### src/rtl/fifo_sync_param.sv
// -----------------------------------------------------------------------------
// fifo_sync_param
//
// Synchronous single-clock FIFO for producer/consumer queues in the datapath.
// The FIFO has a fill-level count, full/empty flags, programmable
// almost-full/almost-empty thresholds and sticky overflow/underflow flags.
// The q output can be registered-read (FWFT=0) or first-word-fall-through
// (FWFT=1).
//
// Parameters
//   WIDTH    : data word width (>=1)
//   DEPTH    : number of entries (power of two, >=2)
//   AW       : pointer width, derived from DEPTH
//   AF_LEVEL : almost_full  when usedw >= AF_LEVEL (1..DEPTH)
//   AE_LEVEL : almost_empty when usedw <= AE_LEVEL (0..DEPTH-1)
//   FWFT     : 0 = registered read, 1 = first-word-fall-through
//
// Ports
//   clk          : clock, all state changes on the rising edge
//   rst          : synchronous active-high reset; drops all requests
//   data         : write data
//   wrreq        : write request (ignored while full)
//   rdreq        : read request / pop (ignored while empty)
//   err_clr      : clears overflow/underflow (a new error in the same cycle wins)
//   q            : read data
//   empty, full  : usedw == 0 / usedw == DEPTH
//   almost_full  : usedw >= AF_LEVEL
//   almost_empty : usedw <= AE_LEVEL
//   usedw        : number of stored words, 0..DEPTH
//   overflow     : sticky, write requested while full
//   underflow    : sticky, read requested while empty
// -----------------------------------------------------------------------------
module fifo_sync_param #(
  parameter int WIDTH    = 8,
  parameter int DEPTH    = 16,
  parameter int AW       = $clog2(DEPTH),
  parameter int AF_LEVEL = DEPTH - 2,
  parameter int AE_LEVEL = 2,
  parameter int FWFT     = 0
) (
  input  logic             clk,
  input  logic             rst,
  input  logic [WIDTH-1:0] data,
  input  logic             wrreq,
  input  logic             rdreq,
  input  logic             err_clr,
  output logic [WIDTH-1:0] q,
  output logic             empty,
  output logic             full,
  output logic             almost_full,
  output logic             almost_empty,
  output logic [AW:0]      usedw,
  output logic             overflow,
  output logic             underflow
);

  localparam logic [AW:0] DEPTH_C = (AW+1)'(DEPTH);
  localparam logic [AW:0] AF_C    = (AW+1)'(AF_LEVEL);
  localparam logic [AW:0] AE_C    = (AW+1)'(AE_LEVEL);

  // Storage: not reset, so it maps onto block/distributed RAM.
  logic [WIDTH-1:0] mem [DEPTH];

  logic [AW-1:0] wr_ptr_reg, wr_ptr_next;
  logic [AW-1:0] rd_ptr_reg, rd_ptr_next;
  logic [AW:0]   count_reg, count_next;
  logic          overflow_reg, overflow_next;
  logic          underflow_reg, underflow_next;
  logic          wr_acc, rd_acc;

  // Flags are decodes of the registered count only. Pointer equality is
  // ambiguous between full and empty, so the count alone decides both.
  assign empty        = (count_reg == '0);
  assign full         = (count_reg == DEPTH_C);
  assign almost_full  = (count_reg >= AF_C);
  assign almost_empty = (count_reg <= AE_C);
  assign usedw        = count_reg;
  assign overflow     = overflow_reg;
  assign underflow    = underflow_reg;

  // Accept decisions use the pre-edge flags. When full, a simultaneous read
  // still frees a slot, but the write is rejected anyway. This keeps the
  // accept path free of a same-cycle rdreq -> wrreq dependency.
  assign wr_acc = wrreq & ~full;
  assign rd_acc = rdreq & ~empty;

  always_comb begin
    wr_ptr_next    = wr_ptr_reg;
    rd_ptr_next    = rd_ptr_reg;
    count_next     = count_reg;
    overflow_next  = overflow_reg & ~err_clr;
    underflow_next = underflow_reg & ~err_clr;

    if (wr_acc) begin
      wr_ptr_next = wr_ptr_reg + AW'(1);
    end
    if (rd_acc) begin
      rd_ptr_next = rd_ptr_reg + AW'(1);
    end

    case ({wr_acc, rd_acc})
      2'b10:   count_next = count_reg + (AW+1)'(1);
      2'b01:   count_next = count_reg - (AW+1)'(1);
      default: count_next = count_reg;
    endcase

    // A new error event takes priority over err_clr in the same cycle.
    if (wrreq & full) begin
      overflow_next = 1'b1;
    end
    if (rdreq & empty) begin
      underflow_next = 1'b1;
    end
  end

  always_ff @(posedge clk) begin
    if (rst) begin
      wr_ptr_reg    <= '0;
      rd_ptr_reg    <= '0;
      count_reg     <= '0;
      overflow_reg  <= 1'b0;
      underflow_reg <= 1'b0;
    end else begin
      wr_ptr_reg    <= wr_ptr_next;
      rd_ptr_reg    <= rd_ptr_next;
      count_reg     <= count_next;
      overflow_reg  <= overflow_next;
      underflow_reg <= underflow_next;
    end
  end

  // Write port. Reset drops an in-flight write, but the old contents stay.
  always_ff @(posedge clk) begin
    if (!rst && wr_acc) begin
      mem[wr_ptr_reg] <= data;
    end
  end

  // Read and write can never address the same slot in one cycle. A read
  // needs count > 0 and a write needs count < DEPTH, so the pointers are
  // never equal while both are accepted.
  generate
    if (FWFT != 0) begin : g_fwft
      // The head word is shown directly. rdreq acknowledges the word that
      // q already presents.
      assign q = empty ? '0 : mem[rd_ptr_reg];
    end else begin : g_std
      logic [WIDTH-1:0] q_reg;

      // Registered read. q holds its value unless a read is accepted.
      always_ff @(posedge clk) begin
        if (rst) begin
          q_reg <= '0;
        end else if (rd_acc) begin
          q_reg <= mem[rd_ptr_reg];
        end
      end

      assign q = q_reg;
    end
  endgenerate

endmodule

### config.mk
export PLATFORM = asap7
export DESIGN_NAME = fifo_sync_param
export DESIGN_NICKNAME = d
export VERILOG_FILES = /design/src/rtl/fifo_sync_param.sv
export SDC_FILE = /design/constraint.sdc
export NUM_CORES = 1
export LEC_CHECK = 0
export BUFFER_PORTS_ARGS = -buffer_cell BUFx2_ASAP7_75t_R
export CORE_MARGIN = 2
export CORE_UTILIZATION = 50
export CORNER = WC
export CTS_CLUSTER_SIZE = 8
export DETAILED_ROUTE_END_ITERATION = 8
export PLACE_DENSITY = 0.69
export SYNTH_ARGS = -nofsm -noshare
export SYNTH_HDL_FRONTEND = slang
export SYNTH_SLANG_ARGS = --single-unit
### constraint.sdc
# times in ps, capacitances in fF
create_clock -name clk -period 580 [get_ports clk]
set_input_delay 29 -clock clk [delete_from_list [all_inputs] [get_ports clk]]
set_output_delay 29 -clock clk [all_outputs]
set_load 2 [all_outputs]
* Yosys cells after proc, flatten, opt, wreduce, memory -nomap -nowiden *
Memory sizes are Yosys's and may differ from the RTL's. A register that Yosys moved wholly into a read port is not among the register bits.
Index checks and enable logic that the tools add are counted.

storage, ports and cells
  output and inout bits = 19
  memories = 1
  memory bits (read-only) = 0
  register bits after elaboration = 15
  input port bits = 13
  latch bits = 0
  bits in writable memories = 128

memories
  name  depth  width  rd ports  clocked after memory_dff  write ports  line  RTL
  mem   16     8      1         1                         1            62    logic [WIDTH-1:0] mem [DEPTH];

operators by class
  divide/modulo/power cells = 0
  multiply operators = 0
  $lt $le $gt $ge = 2
  multiplexer cells = 5
  reductions and logical operators = 4
  bitwise operators = 9
  equal/unequal tests = 3
  shifts and indexed selects = 0
  add/subtract/negate cells = 4

operator list
  operator                                             count
  case mux 5 bit (2 select lines)                      1
  adder 4 x 1 -> 4 bit, second input constant          2
  bitwise AND 1 bit                                    6
  adder 5 x 1 -> 5 bit, second input constant          1
  equality test 5 bit, second input constant           1
  >= comparator 5 x 4 -> 1 bit, second input constant  1
  <= comparator 5 x 2 -> 1 bit, second input constant  1
  logical NOT 5 bit                                    1
  subtractor 5 x 1 -> 5 bit, second input constant     1
  2-to-1 mux 1 bit                                     4
  inverter 1 bit                                       3
  equality test 2 x 1 -> 1 bit, second input constant  1
  equality test 2 bit, second input constant           1
  nonzero test 2 bit                                   1
  logical AND 1 bit                                    1
  logical NOT 1 bit                                    1

* Logic depth before layout (Yosys ltp) *
Gate-level depths: netlist (run 1).

  depth in word-level cells = 6
  gate-level depth with buffers = 11
  gate-level depth less buffers = 10

* Least setup slack after synthesis (run 1) *
OpenSTA, ideal clock, no wires.

  kind = register to register
  start = register count_reg[2] (netlist: usedw[2])
  end = register count_reg[3] (netlist: usedw[3])
  period minus slack after synthesis = 560.6 ps
  library setup time = 28.7 ps
  stages on the path, launching flop included = 12
  setup slack = 19.4 ps
  arrival time = 531.9 ps
  cells stage by stage = DFFHQNx1 AND5x2 NOR2x1 BUFx2 AND2x2 FAx1 INVx1 FAx1 INVx1 OR3x1 NAND2x1 AO21x1

on the way
  word-level cells in the longest chain between the ends = 5

ends and longest elaborated chain
  what                                                                   line  RTL
  from (decl)                                                            66    logic [AW:0] count_reg, count_next;
  from (signal assigned)                                                 126   count_reg <= count_next;
  logical NOT 5 bit *                                                    73    assign empty = (count_reg == '0);
  via empty                                                              48    output logic empty,
  inverter 1 bit *                                                       85    assign rd_acc = rdreq & ~empty;
  bitwise AND 1 bit *                                                    85
  equality test 2 x 1 -> 1 bit or equality test 2 bit (tied branches)    101   case ({wr_acc, rd_acc})
  case mux 5 bit (2 select lines) or nonzero test 2 bit (tied branches)  --

Mark *: on every way through the listed nets, which the timed path passes. The rest lies on a longest branch.
A chain may end at the register's enable or synchronous reset.

* Worst setup path after layout (run 1) *
  start = register count_reg[2] (netlist: usedw[2])
  end = register count_reg[3] (netlist: usedw[3])

on the way
  word-level cells in the longest chain between the ends = 5

ends and longest elaborated chain
  what                                                                   line
  equality test 5 bit or logical NOT 5 bit (tied branches)               74, 73
  inverter 1 bit (on tied branches)                                      84, 85
  bitwise AND 1 bit (on tied branches)                                   84, 85
  equality test 2 x 1 -> 1 bit or equality test 2 bit (tied branches)    101
  case mux 5 bit (2 select lines) or nonzero test 2 bit (tied branches)  --

Parallel ways exist; a longest one is shown, timed or not.

==> qor.csv, run 1 <==
metric;value;unit
outcome;finished, final reports clean;
Syn Std Cell Area;106;sq um
CP startpoint;usedw[2];
H-Tree Depth;4;
Worst IR Drop VDD;2.53;mV
Detailed Route Iter0 Violations;137;
critical path class;reg2reg;
Period Utilization, post-route;0.907;
fraction of the mapped netlist area in adder cells;0.00385;
height of the die;18.6;um
vias;6791;
arrival time reported for the critical path endpoint;628;ps
I/O pin cnt;32;
register area share after synthesis;0.415;
depth of the critical timing path with buffers and inverters included;10;
maximum clock rate;1.90;GHz
register-to-register setup slack;54;ps
Placed Instances;880;
stage delay of the slowest cell on the critical path;112;ps
DRC violation count after routing;0;
actual slew at the worst max-slew pin;226;ps
final critical-path required period;526;ps
count of non-filler cells in the finished layout;929;
relative area change from synthesis to final layout;5.80;%
final core utilization;0.542;
Die Footprint;345;sq um
combinational family with the most area after synthesis;compound AO/OA/AOI/OAI gates;
vias per cell;7.31;
Hold WC Path Type;in2reg;
most used routing layer;M2;
num rows;53;
power per cell area;8130;mW/mm^2
synthesized flop and latch total;151;
Detailed Routing Iterations Pass 1;4;
synthesized-area fraction occupied by xor and xnor cells;0.0106;
library cell with the largest summed area after synthesis;DFFHQNx1_ASAP7_75t_R;
Final Hold Fails;0;
pin count of the biggest net entering global routing;37;
number of failing setup endpoints in the final timing report;0;
post-route worst setup slack;53.9;ps
origin of the critical flop-to-flop path;usedw[2];
clock tree from TritonCTS;built;
Total Routing Usage GR;0.0708;
max reg flops;128;
total number of clock tree sinks;151;
count of nets left with antenna violations after detail routing;0;
remaining max-slew budget at the tightest pin;0.293;
kind of cell with the highest combined delay on the critical path;simple AND/OR/NAND/NOR gates;
Detailed Place HPWL;1340;um
main area contributors after synthesis;DFFHQNx1_ASAP7_75t_R, NAND2x1_ASAP7_75t_R, AO21x1_ASAP7_75t_R;
M4 Track Usage GR;0.0182;
Starting Density;0.512;
Worst setup endpoint;usedw[3];
maximum clock path buffer count;2;
buffers added on ports;31;
Inserted Diodes;0;
sum of buffers and inverters on the critical path;2;
fill cell total of the finished layout;1027;
leakage power;1390;nW
GR M2 Demand/Resource;0.171;
share of post-route cells with drive strength above 1;0.317;
Synthesis Warnings;1;
Die Wd;18.6;um
endpoint of the most critical register-to-register path;usedw[3];
number of cells produced by synthesis;809;
area of all placed cells without fillers;112;sq um
total nets after synthesis;824;
total cell area at the placement stage;104;sq um
unrepaired setup endpoints after global routing;no;
peak fanout along the critical path;7;
total gr overflow;0;
final weighted congestion of routability-driven global placement;0.565;
total clock buffers created by CTS;17;
Crit. End Element;register;
worst skew pair latency;125;ps
core region area;207;sq um
Clock Tree Root;BUFx4_ASAP7_75t_R;
minimum setup slack after placement;57.6;ps
Simple-Gate Fraction of Synth Area;0.228;
compound-gate portion of the synthesized area;0.238;
cells along the critical path;AND4x2 -> AO21x1 -> AND2x2 -> FAx1 -> INVx1 -> FAx1 -> INVx1 -> OR3x1 -> AND4x1 -> AO21x1;
count of cell types in the netlist;30;
final wirelength;1990;um
clock tree skew after final layout;8.02;ps
hold slack final;5.49;ps
startpoint kind of the worst setup timing path;register;
CP max-delay cell;DFFHQNx1_ASAP7_75t_R;
PostCTS Resize Cnt;0;
overall power of the completed layout;0.912;mW
fraction of synthesized cell area taken by the top area cell type;0.415;
global routing usage on M3;0.137;
vias in the first global route;6177;
synthesized area per cell;0.131;sq um
clock-pin slew of the registers on the worst-case setup and hold paths;24;ps
max-capacitance violation count;0;
detailed-route wire length per cell;2.14;um
setup total negative slack;0;ps
global-route wire length before repair;3170;um
Pins Over Slew Limit;0;
data required time at the worst endpoint;682;ps
post-layout net count;825;
depth of the worst register-to-register path;10;
==> power breakdown <==
part           internal (mW)  switching, mW
Combinational          0.145          0.133
Clock                  0.169         0.0990
Sequential             0.325         0.0387
Total                  0.640          0.271
==> logic make-up after synthesis <==
logic type / Yosys count
and+or+nand+nor: 271
AOI/OAI and AO/OA: 236
DFF: 151
buffers and inverters: 142
xor gates and xnor gates: 7
adders and majority gates: 2
==> worst register-to-register path, stage delays in order (launching register included) <==
cell and delay (ps):
DFFHQNx1_ASAP7_75t_R 112, AND4x2_ASAP7_75t_R 77, AO21x1_ASAP7_75t_R 42, AND2x2_ASAP7_75t_R 44
FAx1_ASAP7_75t_R 34, INVx1_ASAP7_75t_R 34, FAx1_ASAP7_75t_R 38, INVx1_ASAP7_75t_R 20
OR3x1_ASAP7_75t_R 31, AND4x1_ASAP7_75t_R 47, AO21x1_ASAP7_75t_R 25
==> per-layer routing <==
metal	part of all wire	wire [um]
M4	0.081	161
M7	0.0015	3
M5	0.018	36
M2	0.42	838
M6	0.0015	3
M3	0.47	942
==> cells in the mapped netlist <==
cell type             number
NOR2x1_ASAP7_75t_R        66
AND4x1_ASAP7_75t_R         7
AND2x2_ASAP7_75t_R        46
OR5x1_ASAP7_75t_R          2
BUFx3_ASAP7_75t_R         34
OR4x1_ASAP7_75t_R          3
AND2x4_ASAP7_75t_R         1
BUFx12f_ASAP7_75t_R        5
OAI21x1_ASAP7_75t_R        2
AO221x1_ASAP7_75t_R        8
OR3x1_ASAP7_75t_R         30
OA21x2_ASAP7_75t_R        65
INVx1_ASAP7_75t_R         61
BUFx2_ASAP7_75t_R         27
DFFHQNx1_ASAP7_75t_R     151
AO32x1_ASAP7_75t_R         2
AND3x1_ASAP7_75t_R        10
OR2x2_ASAP7_75t_R          1
AND5x2_ASAP7_75t_R         1
BUFx4f_ASAP7_75t_R         1
FAx1_ASAP7_75t_R           2
AOI221x1_ASAP7_75t_R      16
AOI21x1_ASAP7_75t_R        1
XNOR2x2_ASAP7_75t_R        7
NAND2x1_ASAP7_75t_R      103
AO21x1_ASAP7_75t_R       100
BUFx6f_ASAP7_75t_R        13
AND4x2_ASAP7_75t_R         1
OA211x2_ASAP7_75t_R       42
INVx3_ASAP7_75t_R          1
==> worst min-delay path by stage <==
stage / start / endpoint / slack, ps / cells after the start
2_1_floorplan: data[5] / mem[0][5] / 42 / 1
3_3_place_gp: mem[5][3] / mem[5][3] / 97 / 2
3_5_place_dp: mem[7][4] / mem[7][4] / 97 / 2
4_1_cts: data[0] / mem[15][0] / 2 / 3
5_1_grt: data[5] / mem[10][5] / 2 / 3
6_report: data[0] / mem[14][0] / 5 / 3
==> timing repair <==
action,CTS,global route
setup buffers,0,0
endpoints found under the setup margin,0,0
endpoints found under the hold margin,133,1
hold buffers,16,1
==> cell type report <==
class,instances,area [sq um],share of cell area
clock buffers,24,5.64,0.0503
clock inverters,8,0.962,0.00857
inverters,62,2.76,0.0246
multi-input cells,516,51.0,0.455
flip-flops and latches,151,44.1,0.393
well taps,106,3.09,0.0275
repair buffers,62,4.68,0.0417
==> layout by cell type (no fill, tap or decap), types with 3 or more instances in the layout <==
cell type,instances
AO21x1_ASAP7_75t_R,100
AOI221x1_ASAP7_75t_R,16
INVx3_ASAP7_75t_R,4
AND4x1_ASAP7_75t_R,7
OA211x2_ASAP7_75t_R,42
XNOR2x2_ASAP7_75t_R,7
DFFHQNx1_ASAP7_75t_R,150
AND3x1_ASAP7_75t_R,10
OA21x2_ASAP7_75t_R,65
NAND2x1_ASAP7_75t_R,103
INVx1_ASAP7_75t_R,60
AO221x1_ASAP7_75t_R,8
OR3x1_ASAP7_75t_R,30
BUFx24_ASAP7_75t_R,4
OR4x1_ASAP7_75t_R,3
NOR2x1_ASAP7_75t_R,66
AND2x2_ASAP7_75t_R,46
BUFx10_ASAP7_75t_R,18
BUFx2_ASAP7_75t_R,59
INVx5_ASAP7_75t_R,3
Power figures use the tool's default switching activity.
==> run 2: changes to the inputs <==
PLACE_DENSITY = 0.71   (was 0.69)
clock period = 480 ps   (was 580 ps; I/O delays follow)
==> run 2 against run 1 <==
  * The run now ends with negative setup slack unresolved
  * Largest cell class unchanged
  * Maximum frequency rose by 8.6%
  * Clock-buffer cell count increased by 3
  * Critical path type unchanged
  * Highest routed layer is now M5
  * Non-clock buffer count up 39
==> qor.csv, run 2 (synthesis gave the netlist of run 1 again) <==
metric;value;unit
Detailed Route Iter0 Violations;144;
Internal;0.762;mW
post-layout net count;864;
relative contribution of the clock network to total power;0.263;
vias;6950;
clock-pin slew of the registers on the worst-case setup and hold paths;23;ps
Inserted Diodes;0;
Clock Tree Root;BUFx4_ASAP7_75t_R;
height of the die;18.6;um
num rows;53;
proportion of total power due to net switching;0.299;
I/O pin cnt;32;
Die Footprint;345;sq um
pin count of the biggest net entering global routing;44;
final core utilization;0.553;
Period Utilization, post-route;1.01;
Final Hold Fails;0;
Die Wd;18.6;um
Detailed Place HPWL;1400;um
most frequent standard cell in the layout excluding fill and tap cells;DFFHQNx1_ASAP7_75t_R;
portion of total power attributed to combinational logic;0.340;
Worst IR Drop VDD;3.26;mV
final critical-path required period;485;ps
clock tree skew after final layout;7.51;ps
Crit. End Element;register;
buffers added on ports;31;
peak fanout along the critical path;3;
outcome;complete, but fails checks;
sequential cell fraction of total power;0.397;
leakage power;1440;nW
Starting Density;0.512;
core region area;207;sq um
remaining max-slew budget at the tightest pin;0.439;
worst skew pair latency;125;ps
total number of clock tree sinks;151;
relative area change from synthesis to final layout;7.92;%
unrepaired setup endpoints after global routing;yes;
CP startpoint;usedw[4];
PostCTS Resize Cnt;0;
startpoint of the tightest hold check path;data[6];
power per cell area;9510;mW/mm^2
Hold WC Path Type;in2reg;
switching power total;0.325;mW
H-Tree Depth;4;
number of failing setup endpoints in the final timing report;1;
vias per cell;7.19;
startpoint kind of the worst setup timing path;register;
M3 wirelength from detailed routing;1020;um
total gr overflow;0;
arrival time reported for the critical path endpoint;600;ps
actual slew at the worst max-slew pin;180;ps
final wirelength;2100;um
critical path class;reg2reg;
share of post-route cells with drive strength above 1;0.347;
DR top layer;M5;
max reg flops;128;
post-route worst setup slack;-4.54;ps
minimum setup slack after placement;-12.2;ps
clock tree from TritonCTS;built;
data required time at the worst endpoint;595;ps
vias in the first global route;6339;
max-capacitance violation count;0;
violated checks;negative setup slack;
origin of the critical flop-to-flop path;usedw[4];
maximum clock rate;2.06;GHz
number of instances on the worst hold path;3;
maximum clock path buffer count;2;
global-route wire length before repair;3290;um
Detailed Routing Iterations Pass 1;4;
final weighted congestion of routability-driven global placement;0.561;
DRC violation count after routing;0;
M4 wire length;173;um
Routed M2 length;855;um
Total Routing Usage GR;0.0741;
leading cell types in the layout, fill and taps excluded;DFFHQNx1_ASAP7_75t_R, NAND2x1_ASAP7_75t_R, AO21x1_ASAP7_75t_R, BUFx2_ASAP7_75t_R;
detailed-route wire length per cell;2.17;um
total clock buffers created by CTS;17;
depth of the worst register-to-register path;11;
Pins Over Slew Limit;0;
count of nets left with antenna violations after detail routing;0;
-- run 2: cell count changes in the layout (fill, tap and decap cells not counted), sizes merged --
| cell | change |
|---|---|
| BUF | +42 |
| CKINVDC | -1 |
| INV | -4 |
-- run 2: power by group through the flow --
stage / clock network, mW / logic (mW) / registers (mW)
2_1_floorplan: 0 / 0.336 / 0.439
3_3_place_gp: 0 / 0.354 / 0.441
3_5_place_dp: 0 / 0.359 / 0.442
4_1_cts: 0.287 / 0.370 / 0.432
5_1_grt: 0.297 / 0.389 / 0.435
6_report: 0.286 / 0.371 / 0.432
-- run 2: repair_timing --
action,CTS,global route
setup buffers,5,0
setup endpoints to repair,1,2
pin swaps,3,0
endpoints found under the hold margin,133,9
hold buffers,21,3
-- run 2: layer usage --
layer | global-route usage | vias to the layer above
M1 | - | 2771
M2 | 0.173 | 3801
M3 | 0.150 | 335
M4 | 0.0182 | 43
M5 | 0.0184 | 0
M6 | 0 | 0
M7 | 0 | -
-- run 2: layout make-up --
cell class / instances / area, sq um
repair buffers: 101 / 7.93
clock buffers: 27 / 5.22
well taps: 106 / 3.09
clock inverters: 3 / 0.277
flip-flops and latches: 151 / 44.1
inverters: 62 / 2.74
multi-input cells: 516 / 51.1
fillers: 1005 / 92.6
-- run 2: worst paths after layout --
check / end / slack (ps)
max reg2reg: usedw[3] / -5
min: mem[12][6] / 5
max: usedw[3] / -5
min reg2reg: mem[7][6] / 98
-- run 2: through the flow --
step / std cells / hold WS [ps] / total power [mW] / cell area [sq um] / setup TNS [ps]
6_report: 966 / 5.10 / 1.09 / 114 / -4.54
5_1_grt: 966 / 2.33 / 1.12 / 114 / -33.4
4_1_cts: 963 / 1.51 / 1.09 / 114 / 0
3_5_place_dp: 907 / 93.2 / 0.802 / 107 / -12.2
3_3_place_gp: 907 / 92.8 / 0.795 / 107 / 0
2_1_floorplan: 809 / 36.7 / 0.775 / 106 / -125
-- run 2: worst max-delay path: stages (launching register included) --
cell	delay, ps
DFFHQNx1_ASAP7_75t_R	90
BUFx3_ASAP7_75t_R	39
INVx3_ASAP7_75t_R	11
AO21x1_ASAP7_75t_R	40
AND2x4_ASAP7_75t_R	36
FAx1_ASAP7_75t_R	37
INVx1_ASAP7_75t_R	36
FAx1_ASAP7_75t_R	46
INVx1_ASAP7_75t_R	21
OR3x1_ASAP7_75t_R	53
AND4x1_ASAP7_75t_R	32
AO21x1_ASAP7_75t_R	34
==> run 3: changes to the inputs <==
RECOVER_POWER = 25   (was default)
==> run 3 against run 2 <==
  * The run still ends with negative setup slack unresolved
  * Sequential power about the same
  * Worst setup slack lost 0.18 ps
  * Via count down 0.82%
  * Sequential share of layout area barely moved
==> qor.csv, run 3 (synthesis gave the netlist of run 1 again) <==
metric;value;unit
final weighted congestion of routability-driven global placement;0.561;
I/O pin cnt;32;
max-capacitance violation count;0;
post-route worst setup slack;-4.72;ps
total gr overflow;0;
setup total negative slack;-4.72;ps
maximum clock path buffer count;2;
leakage power;1440;nW
H-Tree Depth;4;
post-layout net count;864;
Clock Tree Root;BUFx4_ASAP7_75t_R;
critical path class;reg2reg;
worst skew pair latency;125;ps
peak fanout along the critical path;3;
Starting Density;0.512;
final wirelength;2090;um
sequential cell fraction of total power;0.397;
final core utilization;0.552;
clock tree from TritonCTS;built;
outcome;complete, but fails checks;
vias per cell;7.14;
vias;6893;
global-route wire length before repair;3290;um
power per cell area;9510;mW/mm^2
data required time at the worst endpoint;595;ps
Detailed Routing Iterations Pass 1;4;
unrepaired setup endpoints after global routing;yes;
count of nets left with antenna violations after detail routing;0;
number of failing setup endpoints in the final timing report;1;
max reg flops;128;
Inserted Diodes;0;
buffers added on ports;31;
Die Wd;18.6;um
maximum clock rate;2.06;GHz
overall power of the completed layout;1.09;mW
core region area;207;sq um
Pins Over Slew Limit;0;
hold slack final;5.92;ps
total number of clock tree sinks;151;
Worst IR Drop VDD;3.25;mV
final critical-path required period;485;ps
total cell area at the placement stage;107;sq um
num rows;53;
Detailed Place HPWL;1400;um
Die Footprint;345;sq um
pin count of the biggest net entering global routing;44;
DRC violation count after routing;0;
clock tree skew after final layout;7.62;ps
minimum setup slack after placement;-12.2;ps
actual slew at the worst max-slew pin;176;ps
Internal;0.762;mW
clock-pin slew of the registers on the worst-case setup and hold paths;23;ps
Placed Instances;907;
leading cell types in the layout, fill and taps excluded;DFFHQNx1_ASAP7_75t_R, NAND2x1_ASAP7_75t_R, AO21x1_ASAP7_75t_R, BUFx2_ASAP7_75t_R;
arrival time reported for the critical path endpoint;600;ps
Crit. End Element;register;
remaining max-slew budget at the tightest pin;0.449;
total clock buffers created by CTS;17;
height of the die;18.6;um
Total Routing Usage GR;0.0741;
Final Hold Fails;0;
detailed-route wire length per cell;2.16;um
Hold WC Path Type;in2reg;
switching power total;0.324;mW
violated checks;negative setup slack;
relative contribution of the clock network to total power;0.263;
most frequent standard cell in the layout excluding fill and tap cells;DFFHQNx1_ASAP7_75t_R;
proportion of total power due to net switching;0.298;
area of all placed cells without fillers;114;sq um
relative area change from synthesis to final layout;7.85;%
portion of total power attributed to combinational logic;0.340;
Period Utilization, post-route;1.01;
count of non-filler cells in the finished layout;966;
startpoint kind of the worst setup timing path;register;
share of post-route cells with drive strength above 1;0.347;
vias in the first global route;6339;
Detailed Route Iter0 Violations;128;
run 3: timing repair:
item	4_1_cts	5_1_grt
hold buffers	21	3
setup buffers	5	0
pin swaps	3	0
resized for setup	0	0
endpoints found under the hold margin	133	9
endpoints found under the setup margin	1	2
run 3: layout make-up:
cell class / instances / area (sq um)
tap: 106 / 3.09
sequential: 151 / 44.1
timing repair buffer: 101 / 7.86
clock buffer: 27 / 5.22
inverter: 62 / 2.74
fill: 1010 / 92.7
clock inverter: 3 / 0.277
multi-input combinational: 516 / 51.1
run 3: critical path, cell delays in order, from the launching register on:
cell and delay [ps]:
DFFHQNx1_ASAP7_75t_R 90, BUFx3_ASAP7_75t_R 39, INVx3_ASAP7_75t_R 11, AO21x1_ASAP7_75t_R 40
AND2x4_ASAP7_75t_R 36, FAx1_ASAP7_75t_R 37, INVx1_ASAP7_75t_R 36, FAx1_ASAP7_75t_R 47
INVx1_ASAP7_75t_R 21, OR3x1_ASAP7_75t_R 53, AND4x1_ASAP7_75t_R 32, AO21x1_ASAP7_75t_R 34
run 3: routing by layer:
| layer | vias to the layer above | track usage | wire length (um) |
|---|---|---|---|
| M7 | - | 0 | 0 |
| M6 | 0 | 0 | 0 |
| M5 | 0 | 0.0184 | 48 |
| M4 | 42 | 0.0182 | 168 |
| M3 | 335 | 0.150 | 1020 |
| M2 | 3745 | 0.173 | 852 |
| M1 | 2771 | - | - |
run 3: final timing paths:
kind	from	end	cells after the start	slack [ps]
worst max register to register	usedw[4]	usedw[3]	11	-5
worst min-delay path	data[6]	mem[12][6]	3	6
worst max-delay path	usedw[4]	usedw[3]	11	-5
worst min register to register	mem[7][6]	mem[7][6]	2	98
run 3: power groups by stage:
| stage | registers [mW] | clock network [mW] | logic, mW |
|---|---|---|---|
| 2_1_floorplan | 0.439 | 0 | 0.336 |
| 3_3_place_gp | 0.441 | 0 | 0.354 |
| 3_5_place_dp | 0.442 | 0 | 0.359 |
| 4_1_cts | 0.432 | 0.287 | 0.370 |
| 5_1_grt | 0.435 | 0.297 | 0.389 |
| 6_report | 0.432 | 0.286 | 0.370 |
